==> src/rtl/mix_uart_pkg.sv <==
// Shared definitions for the MIX console UART path (receiver now, transmitter later).
// Latency: n/a (types and constants only).
// Backpressure: n/a.
package mix_uart_pkg;

   localparam int unsigned CLKS_PER_BIT_DEFAULT = 288;

   typedef enum logic [2:0] {
      ST_IDLE,
      ST_START,
      ST_DATA,
      ST_STOP,
      ST_WAIT_IDLE
   } rx_state_t;

   localparam logic [5:0] MIX_SPACE  = 6'd0;
   localparam logic [5:0] MIX_LF     = 6'd10;
   localparam logic [5:0] MIX_CR     = 6'd20;
   localparam logic [5:0] MIX_BEL    = 6'd21;
   localparam logic [5:0] MIX_DIGIT0 = 6'd30;

endpackage

==> src/rtl/ascii_to_mix.sv <==
// Maps an 8-bit ASCII byte to the 6-bit MIX character code; lowercase folds onto uppercase.
// Latency: purely combinational.
// Backpressure: none; bytes without a MIX glyph give code 0 with unmapped set.
module ascii_to_mix
   import mix_uart_pkg::*;
(
   input  logic [7:0] ascii,
   output logic [5:0] code,
   output logic       unmapped
);

   logic [7:0] upper;

   // fold 'a'..'z' onto 'A'..'Z' so the table only lists uppercase
   always_comb begin
      upper = ascii;
      if (ascii >= 8'h61 && ascii <= 8'h7A) begin
         upper = ascii - 8'h20;
      end
   end

   // MIX table; letter runs are offset from the low six ASCII bits
   always_comb begin
      code     = MIX_SPACE;
      unmapped = 1'b0;
      case (upper) inside
         8'h20:         code = MIX_SPACE;
         [8'h41:8'h49]: code = upper[5:0];            // 'A'..'I' -> 1..9
         8'h0A:         code = MIX_LF;
         [8'h4A:8'h52]: code = upper[5:0] + 6'd1;     // 'J'..'R' -> 11..19
         8'h0D:         code = MIX_CR;
         8'h07:         code = MIX_BEL;
         [8'h53:8'h5A]: code = upper[5:0] + 6'd3;     // 'S'..'Z' -> 22..29
         [8'h30:8'h39]: code = upper[5:0] - 6'h30 + MIX_DIGIT0;
         8'h2E:         code = 6'd40;                 // .
         8'h2C:         code = 6'd41;                 // ,
         8'h28:         code = 6'd42;                 // (
         8'h29:         code = 6'd43;                 // )
         8'h2B:         code = 6'd44;                 // +
         8'h2D:         code = 6'd45;                 // -
         8'h2A:         code = 6'd46;                 // *
         8'h2F:         code = 6'd47;                 // /
         8'h3D:         code = 6'd48;                 // =
         8'h24:         code = 6'd49;                 // $
         8'h3C:         code = 6'd50;                 // <
         8'h3E:         code = 6'd51;                 // >
         8'h40:         code = 6'd52;                 // @
         8'h3B:         code = 6'd53;                 // ;
         8'h3A:         code = 6'd54;                 // :
         8'h27:         code = 6'd55;                 // '
         default: begin
            code     = MIX_SPACE;
            unmapped = 1'b1;
         end
      endcase
   end

endmodule

==> src/rtl/uart_rx_mix.sv <==
// Receives 8N1 UART frames on rx, translates each byte to a MIX code and holds it in a one-entry buffer.
// Latency: 2 sync + CLKS_PER_BIT/2 + 9*CLKS_PER_BIT + 1 clocks from the rx falling edge to valid.
// Backpressure: valid/ready; a character arriving while the buffer is held full is dropped and overrun pulses.
module uart_rx_mix
   import mix_uart_pkg::*;
#(
   parameter int unsigned CLKS_PER_BIT = CLKS_PER_BIT_DEFAULT
) (
   input  logic       clk,
   input  logic       resetn,
   input  logic       rx,
   output logic [5:0] data,
   output logic       valid,
   input  logic       ready,
   output logic       code_err,
   output logic       frame_err,
   output logic       overrun
);

   localparam logic [15:0] HALF_CNT = 16'(CLKS_PER_BIT / 2);
   localparam logic [15:0] LAST_CNT = 16'(CLKS_PER_BIT - 1);

   logic        rx_meta;
   logic        rxs;
   rx_state_t   state;
   logic [15:0] baud_cnt;
   logic [2:0]  bit_idx;
   logic [7:0]  shreg;
   logic [5:0]  dec_code;
   logic        dec_unmapped;

   // two-flop synchroniser; resets to the idle-high line level
   always_ff @(posedge clk or negedge resetn) begin
      if (!resetn) begin
         rx_meta <= 1'b1;
         rxs     <= 1'b1;
      end else begin
         rx_meta <= rx;
         rxs     <= rx_meta;
      end
   end

   // decode is taken straight off the shift register; it is only used once all 8 bits are in
   ascii_to_mix u_dec (
      .ascii    (shreg),
      .code     (dec_code),
      .unmapped (dec_unmapped)
   );

   // frame FSM with baud/bit counters, shift register and the registered output buffer
   always_ff @(posedge clk or negedge resetn) begin
      if (!resetn) begin
         state     <= ST_IDLE;
         baud_cnt  <= 16'd0;
         bit_idx   <= 3'd0;
         shreg     <= 8'd0;
         data      <= 6'd0;
         valid     <= 1'b0;
         code_err  <= 1'b0;
         frame_err <= 1'b0;
         overrun   <= 1'b0;
      end else begin
         frame_err <= 1'b0;
         overrun   <= 1'b0;
         if (valid && ready) begin
            valid <= 1'b0;
         end

         case (state)
            ST_IDLE: begin
               if (!rxs) begin
                  baud_cnt <= 16'd0;
                  state    <= ST_START;
               end
            end

            ST_START: begin
               if (baud_cnt == HALF_CNT) begin
                  baud_cnt <= 16'd0;
                  if (!rxs) begin
                     bit_idx <= 3'd0;
                     state   <= ST_DATA;
                  end else begin
                     // start bit did not survive to mid-bit: line glitch
                     state <= ST_IDLE;
                  end
               end else begin
                  baud_cnt <= baud_cnt + 16'd1;
               end
            end

            ST_DATA: begin
               if (baud_cnt == LAST_CNT) begin
                  baud_cnt <= 16'd0;
                  shreg    <= {rxs, shreg[7:1]};
                  if (bit_idx == 3'd7) begin
                     state <= ST_STOP;
                  end else begin
                     bit_idx <= bit_idx + 3'd1;
                  end
               end else begin
                  baud_cnt <= baud_cnt + 16'd1;
               end
            end

            ST_STOP: begin
               if (baud_cnt == LAST_CNT) begin
                  baud_cnt <= 16'd0;
                  if (rxs) begin
                     state <= ST_IDLE;
                     // a slot frees up if the consumer drains the buffer this same cycle
                     if (!valid || ready) begin
                        valid    <= 1'b1;
                        data     <= dec_code;
                        code_err <= dec_unmapped;
                     end else begin
                        overrun <= 1'b1;
                     end
                  end else begin
                     frame_err <= 1'b1;
                     state     <= ST_WAIT_IDLE;
                  end
               end else begin
                  baud_cnt <= baud_cnt + 16'd1;
               end
            end

            ST_WAIT_IDLE: begin
               if (rxs) begin
                  state <= ST_IDLE;
               end
            end

            default: state <= ST_IDLE;
         endcase
      end
   end

endmodule

==> config.mk <==
export PLATFORM = ihp-sg13g2
export DESIGN_NAME = uart_rx_mix
export DESIGN_NICKNAME = d
export VERILOG_FILES = /design/src/rtl/mix_uart_pkg.sv /design/src/rtl/ascii_to_mix.sv /design/src/rtl/uart_rx_mix.sv
export SDC_FILE = /design/constraint.sdc
export NUM_CORES = 1
export LEC_CHECK = 0
export BUFFER_PORTS_ARGS = -buffer_cell sg13g2_buf_4
export CORE_UTILIZATION = 40
export DETAILED_ROUTE_END_ITERATION = 12
export HOLD_SLACK_MARGIN = 0.1
export PLACE_DENSITY = 0.53
export SETUP_SLACK_MARGIN = 0.2
export SKIP_CTS_REPAIR_TIMING = 1
export SYNTH_ARGS = -nofsm -noshare
export SYNTH_HDL_FRONTEND = slang
export SYNTH_SLANG_ARGS = --single-unit
export TNS_END_PERCENT = 20
==> constraint.sdc <==
create_clock -name clk -period 3.5 [get_ports clk]
set_input_delay 0.175 -clock clk [delete_from_list [all_inputs] [get_ports clk]]
set_output_delay 0.175 -clock clk [all_outputs]
set_load 0.01 [all_outputs]
==> impl_metrics.csv, run 1 <==
group,metric,value,unit
cells_and_area,ff_latch_area,2060,sq um
logic_synthesis,synth.distinct_cells,31,
logic_synthesis,yosys_warnings,1,
die,rows,28,
cells_and_area,area_growth,7.15,%
hold_path,worstHoldPathType,"input port to asynchronous set/reset pin",
cells_and_area,final_common_cell,"dfrbpq_1",
grt,grt_pass1_wl,14600,microns
worst_setup_path,crit_fanout,7,
cells_and_area,final_cell_mix,"42 x dfrbpq_1, 37 x o21ai_1, 34 x nor2_1",
placed_design,dpl.hpwl,6640,microns
grt,grtUsageTotal,5.97,%
timing,max-slew-margin-rel,84.6,%
clocking,cts_tree,"done",
route,drt_iter0_drc,153,
route,dr.pass1.iters,4,
timing,drv_fanout,0,
timing,tightest_slew,0.386,ns
timing,setup_violations,0,
pwr,p_leak,0.417,uW
route,drc_errors,0,
route,final_antenna_net_count,0,
logic_synthesis,synth_area,4900,sq um
pwr,p_total,1080,uW
die,initial_core_util,42.1,%
status,status,"finished, final reports clean",
die,n_tap_cell,0,
clocking,cts.sinks,42,
route,vias,2387,
cells_and_area,final_layout_size_suffix_gt1_share,6.83,%
grt,grt_max_degree,9,
clocking,cts_inserted_buffers,9,
cells_and_area,num_antenna_cells,0,
worst_setup_path,cp_data_required_time,3.62,ns
placed_design,port_buffers,13,
timing,fin_crit_sh,52.9,%
timing,final.setup.tns,0,ns
die,core_area,11600,sq um
clocking,path_clk_slew,0.05,ns
die,dieArea,21200,sq um
timing,setup_ws,1.65,ns
job,maxCapViolCount,0,
clocking,cts_root_buf,"buf_4",
die,die_w,146,microns
timing,fin_skew,0.00465,ns
clocking,cts_buffer_depth,2,
timing,layout_min_cycle_time,1.85,ns
die,die_y,146,microns
worst_setup_path,startpoint_type,"register",
route,wl,8650,microns
worst_setup_path,cp.arrival,1.97,ns
logic_synthesis,seq_area_frac_synth,42.0,%
logic_synthesis,syn_area_per_cell,14.7,sq um
timing,final-max-slew-violation-count,0,
timing,hold_violations,0,
worst_setup_path,path_class,"register to register",
grt,grt_pass1_vias,2495,
timing,rsz0062_at_grt,"false",
route,wl_per_cell,23.6,microns
grt,grt_overflow,0,
clocking,htree_num_levels,3,
logic_synthesis,syn_inst,332,
logic_synthesis,ys_ff_latch,42,
placed_design,gp_congestion,0.461,
die,ios,14,
worst_setup_path,end_kind,"register",
timing,fmax,540,MHz
placed_design,post-place-ws,1.68,ns
cells_and_area,fill_cells,728,
clocking,clock_latency,0.23,ns
pwr,p_per_area,207,nW/um^2
cells_and_area,multi_input_area,2570,sq um
route,vias_per_cell,6.52,
cells_and_area,fin_nets,366,
grt,grt_antenna_before_repair,0,
logic_synthesis,synth.net_count,336,
pwr,vdd_drop_max,3.48,mV
-- registers in the layout, summed over array words and instances (netlist names), 3 cells and up --
| name | flops |
|---|---|
| shreg | 8 |
| bit_idx | 3 |
| state | 3 |
| baud_cnt | 16 |
| data | 6 |
-- path summary, 6_finish.rpt --
kind,start,end,slack (ns),cells after the start
worst max-delay path,baud_cnt[10]$_DFFE_PN0P_,code_err$_DFFE_PN0P_,1.65,7
worst min-delay path,resetn,baud_cnt[6]$_DFFE_PN0P_,0.14,1
worst max register to register,baud_cnt[10]$_DFFE_PN0P_,code_err$_DFFE_PN0P_,1.65,7
worst min register to register,rx_meta$_DFF_PN1_,rxs$_DFF_PN1_,0.20,0
max in group asynchronous,resetn,shreg[1]$_DFFE_PN0P_,2.66,4
min in group clk,rx_meta$_DFF_PN1_,rxs$_DFF_PN1_,0.20,0
-- power breakdown --
group          switching (uW)  internal, uW
logic                    61.1          49.0
clock network             113          99.6
registers                43.6           717
total                     218           866
-- final cells by class --
type	instances	area share, %
clock inverter	6	0.623
timing repair buffer	39	7.37
sequential	42	39.2
inverter	12	1.25
multi-input combinational	258	49.0
clock buffer	9	2.49
-- worst max-delay path, stage by stage (launching register included) --
cell and delay, ns:
dfrbpq_1 0.23, nor4_2 0.18, nand4_1 0.37, nor4_2 0.28, nand2_1 0.22, buf_1 0.18, nor4_1 0.18, a21o_1 0.10
-- cell families after synthesis --
logic type                synth area share (%)
DFF                                       42.0
buffers and inverters                     5.41
muxes                                     4.08
xor gates and xnor gates                  3.56
AOI/OAI and AO/OA                         13.7
and+or+nand+nor                           31.2
-- per-stage QoR --
| stage | hold WS [ns] | instance area (sq um) | util (%) | instances |
|---|---|---|---|---|
| 2_1_floorplan | 0.184 | 4900 | - | 332 |
| 3_3_place_gp | 0.188 | 5070 | 43.5 | 350 |
| 3_5_place_dp | 0.190 | 5070 | 43.5 | 350 |
| 4_1_cts | 0.0494 | 5230 | 44.9 | 365 |
| 5_1_grt | 0.116 | 5250 | 45.1 | 366 |
| 6_report | 0.143 | 5250 | 45.1 | 366 |
-- Yosys cell counts --
| cell type | number | area share, % |
|---|---|---|
| dfrbpq_1 | 42 | 42 |
| o21ai_1 | 37 | 6.9 |
| nor2_1 | 34 | 5.0 |
| nand2_1 | 31 | 4.6 |
| nand3_1 | 19 | 3.5 |
| a21oi_1 | 17 | 3.2 |
| inv_1 | 12 | 1.3 |
| nor2b_1 | 12 | 2.2 |
| mux2_1 | 11 | 4.1 |
| buf_1 | 10 | 1.5 |
| nand4_1 | 10 | 2.2 |
| and2_1 | 9 | 1.7 |
| or2_1 | 9 | 1.7 |
| nand2b_1 | 8 | 1.5 |
| nor3_1 | 8 | 1.5 |
| nor4_1 | 7 | 1.6 |
| xor2_1 | 7 | 2.1 |
| a221oi_1 | 6 | 1.8 |
| a22oi_1 | 5 | 1.1 |
| buf_2 | 5 | 0.93 |
| xnor2_1 | 5 | 1.5 |
| and3_1 | 4 | 1.0 |
| and4_1 | 4 | 1.2 |
| buf_4 | 4 | 1.2 |
| nand3b_1 | 4 | 1.0 |
| a21o_1 | 3 | 0.78 |
| or4_1 | 3 | 0.89 |
| nor4_2 | 2 | 0.89 |
| or3_1 | 2 | 0.52 |
| buf_8 | 1 | 0.48 |
| nor2_2 | 1 | 0.22 |
-- routing by layer --
layer | up-vias | global-route usage, % | wire [microns]
Metal1 | 1262 | - | -
Metal2 | 1086 | 13.9 | 4210
Metal3 | 39 | 10.3 | 4240
Metal4 | 0 | 0 | 196
Metal5 | - | 0 | 0
No activity file was read; power rests on OpenSTA's default activity.
==> run 2: changes to the inputs <==
--- a/config.mk
+++ b/config.mk
@@ -9,7 +9,7 @@
 export CORE_UTILIZATION = 40
 export DETAILED_ROUTE_END_ITERATION = 12
 export HOLD_SLACK_MARGIN = 0.1
-export PLACE_DENSITY = 0.53
+export PLACE_DENSITY = 0.55
 export SETUP_SLACK_MARGIN = 0.2
 export SKIP_CTS_REPAIR_TIMING = 1
 export SYNTH_ARGS = -nofsm -noshare
==> constraint.sdc (replaced) <==
create_clock -name clk -period 1.6 [get_ports clk]
set_input_delay 0.08 -clock clk [delete_from_list [all_inputs] [get_ports clk]]
set_output_delay 0.08 -clock clk [all_outputs]
set_load 0.01 [all_outputs]
==> run 2 against run 1 <==
Against the previous run: sequential share of layout area down 2.6 points; total power up 130%; via count up 9.1%; die area unchanged; first-iteration DRC count down 1.3%; maximum frequency up 37%; register-to-register slack worse by 1.4 ns; largest cell class unchanged.
==> impl_metrics.csv, run 2 (synthesized netlist as in run 1, its figures left out) <==
group,metric,value,unit
cells_and_area,area_growth,16.2,%
timing,fin_skew,0.00473,ns
die,die_y,146,microns
cells_and_area,final_cell_mix,"57 x buf_1, 37 x o21ai_1, 34 x nor2_1",
grt,grt_pass1_wl,15100,microns
worst_setup_path,cpMaxStageDelayCell,"dfrbpq_2",
cells_and_area,fin_nets,409,
clocking,cts_buffer_depth,2,
cells_and_area,largest_register_ffs,16,
cells_and_area,final_layout_size_suffix_gt1_share,13.0,%
die,initial_core_util,42.1,%
hold_path,worstHoldPathType,"input port to register",
die,n_tap_cell,0,
cells_and_area,largest_register,"baud_cnt",
grt,grtUsageTotal,6.13,%
pwr,p_total,2450,uW
clocking,cts_inserted_buffers,9,
placed_design,dpl.hpwl,6890,microns
pwr,p_switching,496,uW
worst_setup_path,crit_fanout,7,
pwr,switching_share,20.2,%
route,final_antenna_net_count,0,
clocking,cts.sinks,42,
cells_and_area,final_common_cell,"buf_1",
timing,final-max-slew-violation-count,0,
pwr,pwr-share-comb,12.9,%
worst_setup_path,cp.arrival,1.47,ns
clocking,clock_latency,0.23,ns
clocking,cts_root_buf,"buf_4",
die,ios,14,
clocking,cts_tree,"done",
worst_setup_path,cp_top_family,"simple AND/OR/NAND/NOR gates",
route,dr.pass1.iters,4,
timing,drv_fanout,0,
job,maxCapViolCount,0,
timing,tightest_slew,0.430,ns
timing,final.setup.tns,0,ns
pwr,p_int,1960,uW
clocking,htree_num_levels,3,
route,wl,9450,microns
grt,grt_pass1_vias,2554,
worst_setup_path,path_common_cell,"mux2_1",
cells_and_area,top_regs,"baud_cnt: 16 flops, shreg: 8 flops, data: 6 flops",
timing,fin_crit_sh,84.3,%
pwr,p_per_area,432,nW/um^2
grt,grt_overflow,0,
pwr,vdd_drop_max,3.44,mV
timing,layout_min_cycle_time,1.35,ns
worst_setup_path,end_kind,"register",
cells_and_area,num_antenna_cells,0,
clocking,path_clk_slew,0.04,ns
worst_setup_path,ff2ff_setup_slack,0.25,ns
grt,grt_antenna_before_repair,0,
timing,rsz0062_at_grt,"true",
pwr,p_seq_share,68.2,%
timing,setup_violations,0,
pwr,power.share.clock,18.9,%
route,wl_per_cell,23.1,microns
timing,max-slew-margin-rel,82.8,%
timing,hold_violations,0,
timing,fmax,741,MHz
die,die_w,146,microns
worst_setup_path,startpoint_type,"register",
worst_setup_path,cp_num_buf_inv,2,
worst_setup_path,cp_cell_sequence,"buf_8 > or4_1 > or3_1 > nand4_1 > buf_4 > mux2_1 > nand3b_1 > mux2_1",
die,core_area,11600,sq um
route,vias_per_cell,6.37,
placed_design,gp_congestion,0.461,
die,rows,28,
placed_design,port_buffers,13,
route,drt_iter0_drc,151,
status,status,"finished, final reports clean",
pwr,p_leak,0.392,uW
worst_setup_path,path_class,"register to register",
worst_setup_path,cp_data_required_time,1.72,ns
grt,grt_max_degree,9,
die,dieArea,21200,sq um
route,drc_errors,0,
worst_setup_path,slowest_delay,0.21,ns
route,vias,2604,
==> run 2: layout make-up <==
class / count / area [sq um]
flip-flops and latches: 42 / 2080
multi-input cells: 258 / 2590
inverters: 12 / 65.3
fillers: 718 / 5950
clock buffers: 9 / 131
repair buffers: 82 / 786
clock inverters: 6 / 32.7
==> run 2: worst min-delay path, stage by stage <==
cell and delay [ns]:
buf_4 0.06, nand2b_1 0.11, nor2b_1 0.05
==> run 2: path summary, 6_finish.rpt <==
| kind | startpoint | endpoint | cells past startpoint |
|---|---|---|---|
| max in group asynchronous | resetn | shreg[1]$_DFFE_PN0P_ | 4 |
| worst max register to register | shreg[3]$_DFFE_PN0P_ | data[1]$_DFFE_PN0P_ | 8 |
| min in group asynchronous | resetn | frame_err$_DFF_PN0_ | 2 |
| worst max-delay path | shreg[3]$_DFFE_PN0P_ | data[1]$_DFFE_PN0P_ | 8 |
| worst min-delay path | ready | overrun$_DFF_PN0_ | 3 |
| worst min register to register | rx_meta$_DFF_PN1_ | rxs$_DFF_PN1_ | 0 |
==> run 2: through the flow <==
stage               hold slack, ns  cells  worst slack (ns)  util [%]  cell area (sq um)
detailed placement           0.185    362             0.142      44.6               5190
floorplan                    0.131    332             0.309         -               4900
finish                       0.109    409             0.251      48.9               5690
global placement             0.184    362             0.168      44.6               5190
CTS                        -0.0502    377             0.133      46.0               5350
global route                 0.107    409             0.150      48.9               5690
==> run 2: power groups by stage <==
stage | clock [uW] | combinational (uW) | sequential, uW
6_report | 463 | 317 | 1670
5_1_grt | 522 | 353 | 1690
4_1_cts | 479 | 248 | 1660
3_5_place_dp | 0 | 244 | 1680
3_3_place_gp | 0 | 245 | 1670
2_1_floorplan | 0 | 182 | 1660
==> run 2: per-layer routing <==
metal | global-route usage (%) | up-vias | routed length (microns)
Metal2 | 14.4 | 1202 | 4830
Metal5 | 0 | - | 0
Metal4 | 0 | 0 | 170
Metal3 | 10.5 | 42 | 4460
Metal1 | - | 1360 | -
==> run 3: changes to the inputs <==
--- a/config.mk
+++ b/config.mk
@@ -9,7 +9,7 @@
 export CORE_UTILIZATION = 40
 export DETAILED_ROUTE_END_ITERATION = 12
 export HOLD_SLACK_MARGIN = 0.1
-export PLACE_DENSITY = 0.55
+export PLACE_DENSITY = 0.53
 export SETUP_SLACK_MARGIN = 0.2
 export SKIP_CTS_REPAIR_TIMING = 1
 export SYNTH_ARGS = -nofsm -noshare
==> constraint.sdc (replaced) <==
create_clock -name clk -period 1.3 [get_ports clk]
set_input_delay 0.065 -clock clk [delete_from_list [all_inputs] [get_ports clk]]
set_output_delay 0.065 -clock clk [all_outputs]
set_load 0.01 [all_outputs]
==> run 3 against run 2 <==
Against the previous run: the run now ends with negative setup slack unresolved; routed wire length is 1.1% higher; sequential power is 20% higher; worst hold slack better by 0.094 ns; total power is 23% higher; maximum frequency is 3.1% lower; first-iteration DRC count is 13% higher; flip-flop and latch count stayed put; combinational power is 33% higher; worst setup slack worse by 0.34 ns; clock power is 25% higher; via count is 1.7% higher; critical path type unchanged; highest routed layer unchanged.
==> impl_metrics.csv, run 3 (synthesized netlist as in run 1, its figures left out) <==
group,metric,value,unit
route,dr.pass1.iters,4,
route,drc_errors,0,
grt,grtUsageTotal,6.36,%
clocking,cts_root_buf,"buf_4",
clocking,path_clk_slew,0.05,ns
placed_design,port_buffers,13,
clocking,clock_latency,0.23,ns
pwr,p_switching,618,uW
timing,setup_ws,-0.0930,ns
job,maxCapViolCount,0,
route,wl_metal4,278,microns
worst_setup_path,end_kind,"register",
pwr,p_seq_share,66.8,%
pwr,power.share.clock,19.2,%
cells_and_area,fin_nets,439,
status,status,"finished with violations",
route,route.metal3.wl,4590,microns
timing,fmax,718,MHz
timing,hold_violations,0,
worst_setup_path,cp.arrival,1.51,ns
route,final_antenna_net_count,0,
cells_and_area,num_antenna_cells,0,
clocking,cts_buffer_depth,2,
status,violations,"negative setup slack",
worst_setup_path,path_class,"register to register",
cells_and_area,largest_register_ffs,16,
die,die_y,146,microns
cells_and_area,final_util,51.4,%
die,ios,14,
timing,final-max-slew-violation-count,0,
die,n_tap_cell,0,
die,die_w,146,microns
route,drt_iter0_drc,171,
pwr,p_leak,0.379,uW
grt,grt_pass1_vias,2729,
worst_setup_path,startpoint_type,"register",
timing,max-slew-margin-rel,90.2,%
hold_path,worstHoldPathType,"register to register",
route,wl_per_cell,21.8,microns
timing,layout_min_cycle_time,1.39,ns
cells_and_area,final_cell_mix,"75 x buf_1, 38 x dfrbpq_1, 37 x o21ai_1",
grt,grt_max_degree,9,
grt,grt_pass1_wl,15600,microns
pwr,pwr-share-comb,14.0,%
cells_and_area,largest_register,"baud_cnt",
die,dieArea,21200,sq um
grt,grt_antenna_before_repair,0,
timing,tightest_slew,0.245,ns
timing,drv_fanout,0,
grt,grt_overflow,0,
worst_setup_path,cp_data_required_time,1.41,ns
placed_design,dpl.hpwl,7450,microns
worst_setup_path,crit_fanout,8,
clocking,cts_tree,"done",
timing,rsz0062_at_grt,"true",
route,vias,2649,
die,rows,28,
cells_and_area,final_layout_size_suffix_gt1_share,14.6,%
route,vias_per_cell,6.03,
clocking,htree_num_levels,3,
pwr,p_int,2400,uW
die,core_area,11600,sq um
clocking,cts.sinks,42,
clocking,cts_inserted_buffers,9,
cells_and_area,final_common_cell,"buf_1",
pwr,switching_share,20.5,%
timing,fin_crit_sh,107,%
placed_design,gp_congestion,0.466,
cells_and_area,top_regs,"baud_cnt: 16 flops, shreg: 8 flops, data: 6 flops",
timing,fin_skew,0.00504,ns
route,wl,9550,microns
die,initial_core_util,42.1,%
timing,whs,0.203,ns
route,wirelength_metal2,4680,microns
pwr,p_per_area,504,nW/um^2
pwr,vdd_drop_max,4.37,mV
cells_and_area,area_growth,22.2,%
timing,setup_violations,22,
## run 3: cell type report
type / instances / area (sq um)
repair buffers: 112 / 1060
fillers: 694 / 5650
clock inverters: 6 / 32.7
inverters: 12 / 65.3
multi-input cells: 258 / 2630
flip-flops and latches: 42 / 2060
clock buffers: 9 / 131
## run 3: final timing paths
path / slack (ns) / depth (start not counted) / startpoint / to
worst max-delay path: -0.09 / 8 / baud_cnt[12]$_DFFE_PN0P_ / shreg[4]$_DFFE_PN0P_
worst max register to register: -0.09 / 8 / baud_cnt[12]$_DFFE_PN0P_ / shreg[4]$_DFFE_PN0P_
worst min register to register: 0.20 / 0 / rx_meta$_DFF_PN1_ / rxs$_DFF_PN1_
worst min-delay path: 0.20 / 0 / rx_meta$_DFF_PN1_ / rxs$_DFF_PN1_
min in group asynchronous: 0.42 / 2 / resetn / baud_cnt[12]$_DFFE_PN0P_
max in group asynchronous: 0.50 / 4 / resetn / shreg[0]$_DFFE_PN0P_
## run 3: layer usage
metal	vias to the layer above	track usage, %	share of wire, %
Metal5	-	0	0
Metal4	0	0.152	2.9
Metal3	57	10.9	48
Metal2	1178	14.9	49
Metal1	1414	-	-
## run 3: power groups by stage
stage / registers (uW) / logic, uW / clock network, uW
6_report: 2010 / 423 / 577
5_1_grt: 2020 / 473 / 666
4_1_cts: 2010 / 393 / 606
3_5_place_dp: 2030 / 385 / 0
3_3_place_gp: 2030 / 379 / 0
2_1_floorplan: 2040 / 224 / 0
## run 3: stage by stage
stage,power [uW],setup TNS [ns],std cells,cell area [sq um],setup slack [ns]
2_1_floorplan,2260,0,332,4900,0.0522
3_3_place_gp,2410,-0.317,417,5640,-0.0761
3_5_place_dp,2420,-0.821,417,5640,-0.111
4_1_cts,3010,-1.26,432,5800,-0.128
5_1_grt,3160,-3.74,439,5980,-0.204
6_report,3010,-0.780,439,5980,-0.0930
## run 3: critical path: stages, from the launching register on
cell and delay (ns):
dfrbpq_2 0.19, nor4_2 0.18, nand4_1 0.18, buf_1 0.10
buf_2 0.08, or2_1 0.14, nor2_2 0.12, buf_8 0.12
mux2_1 0.16
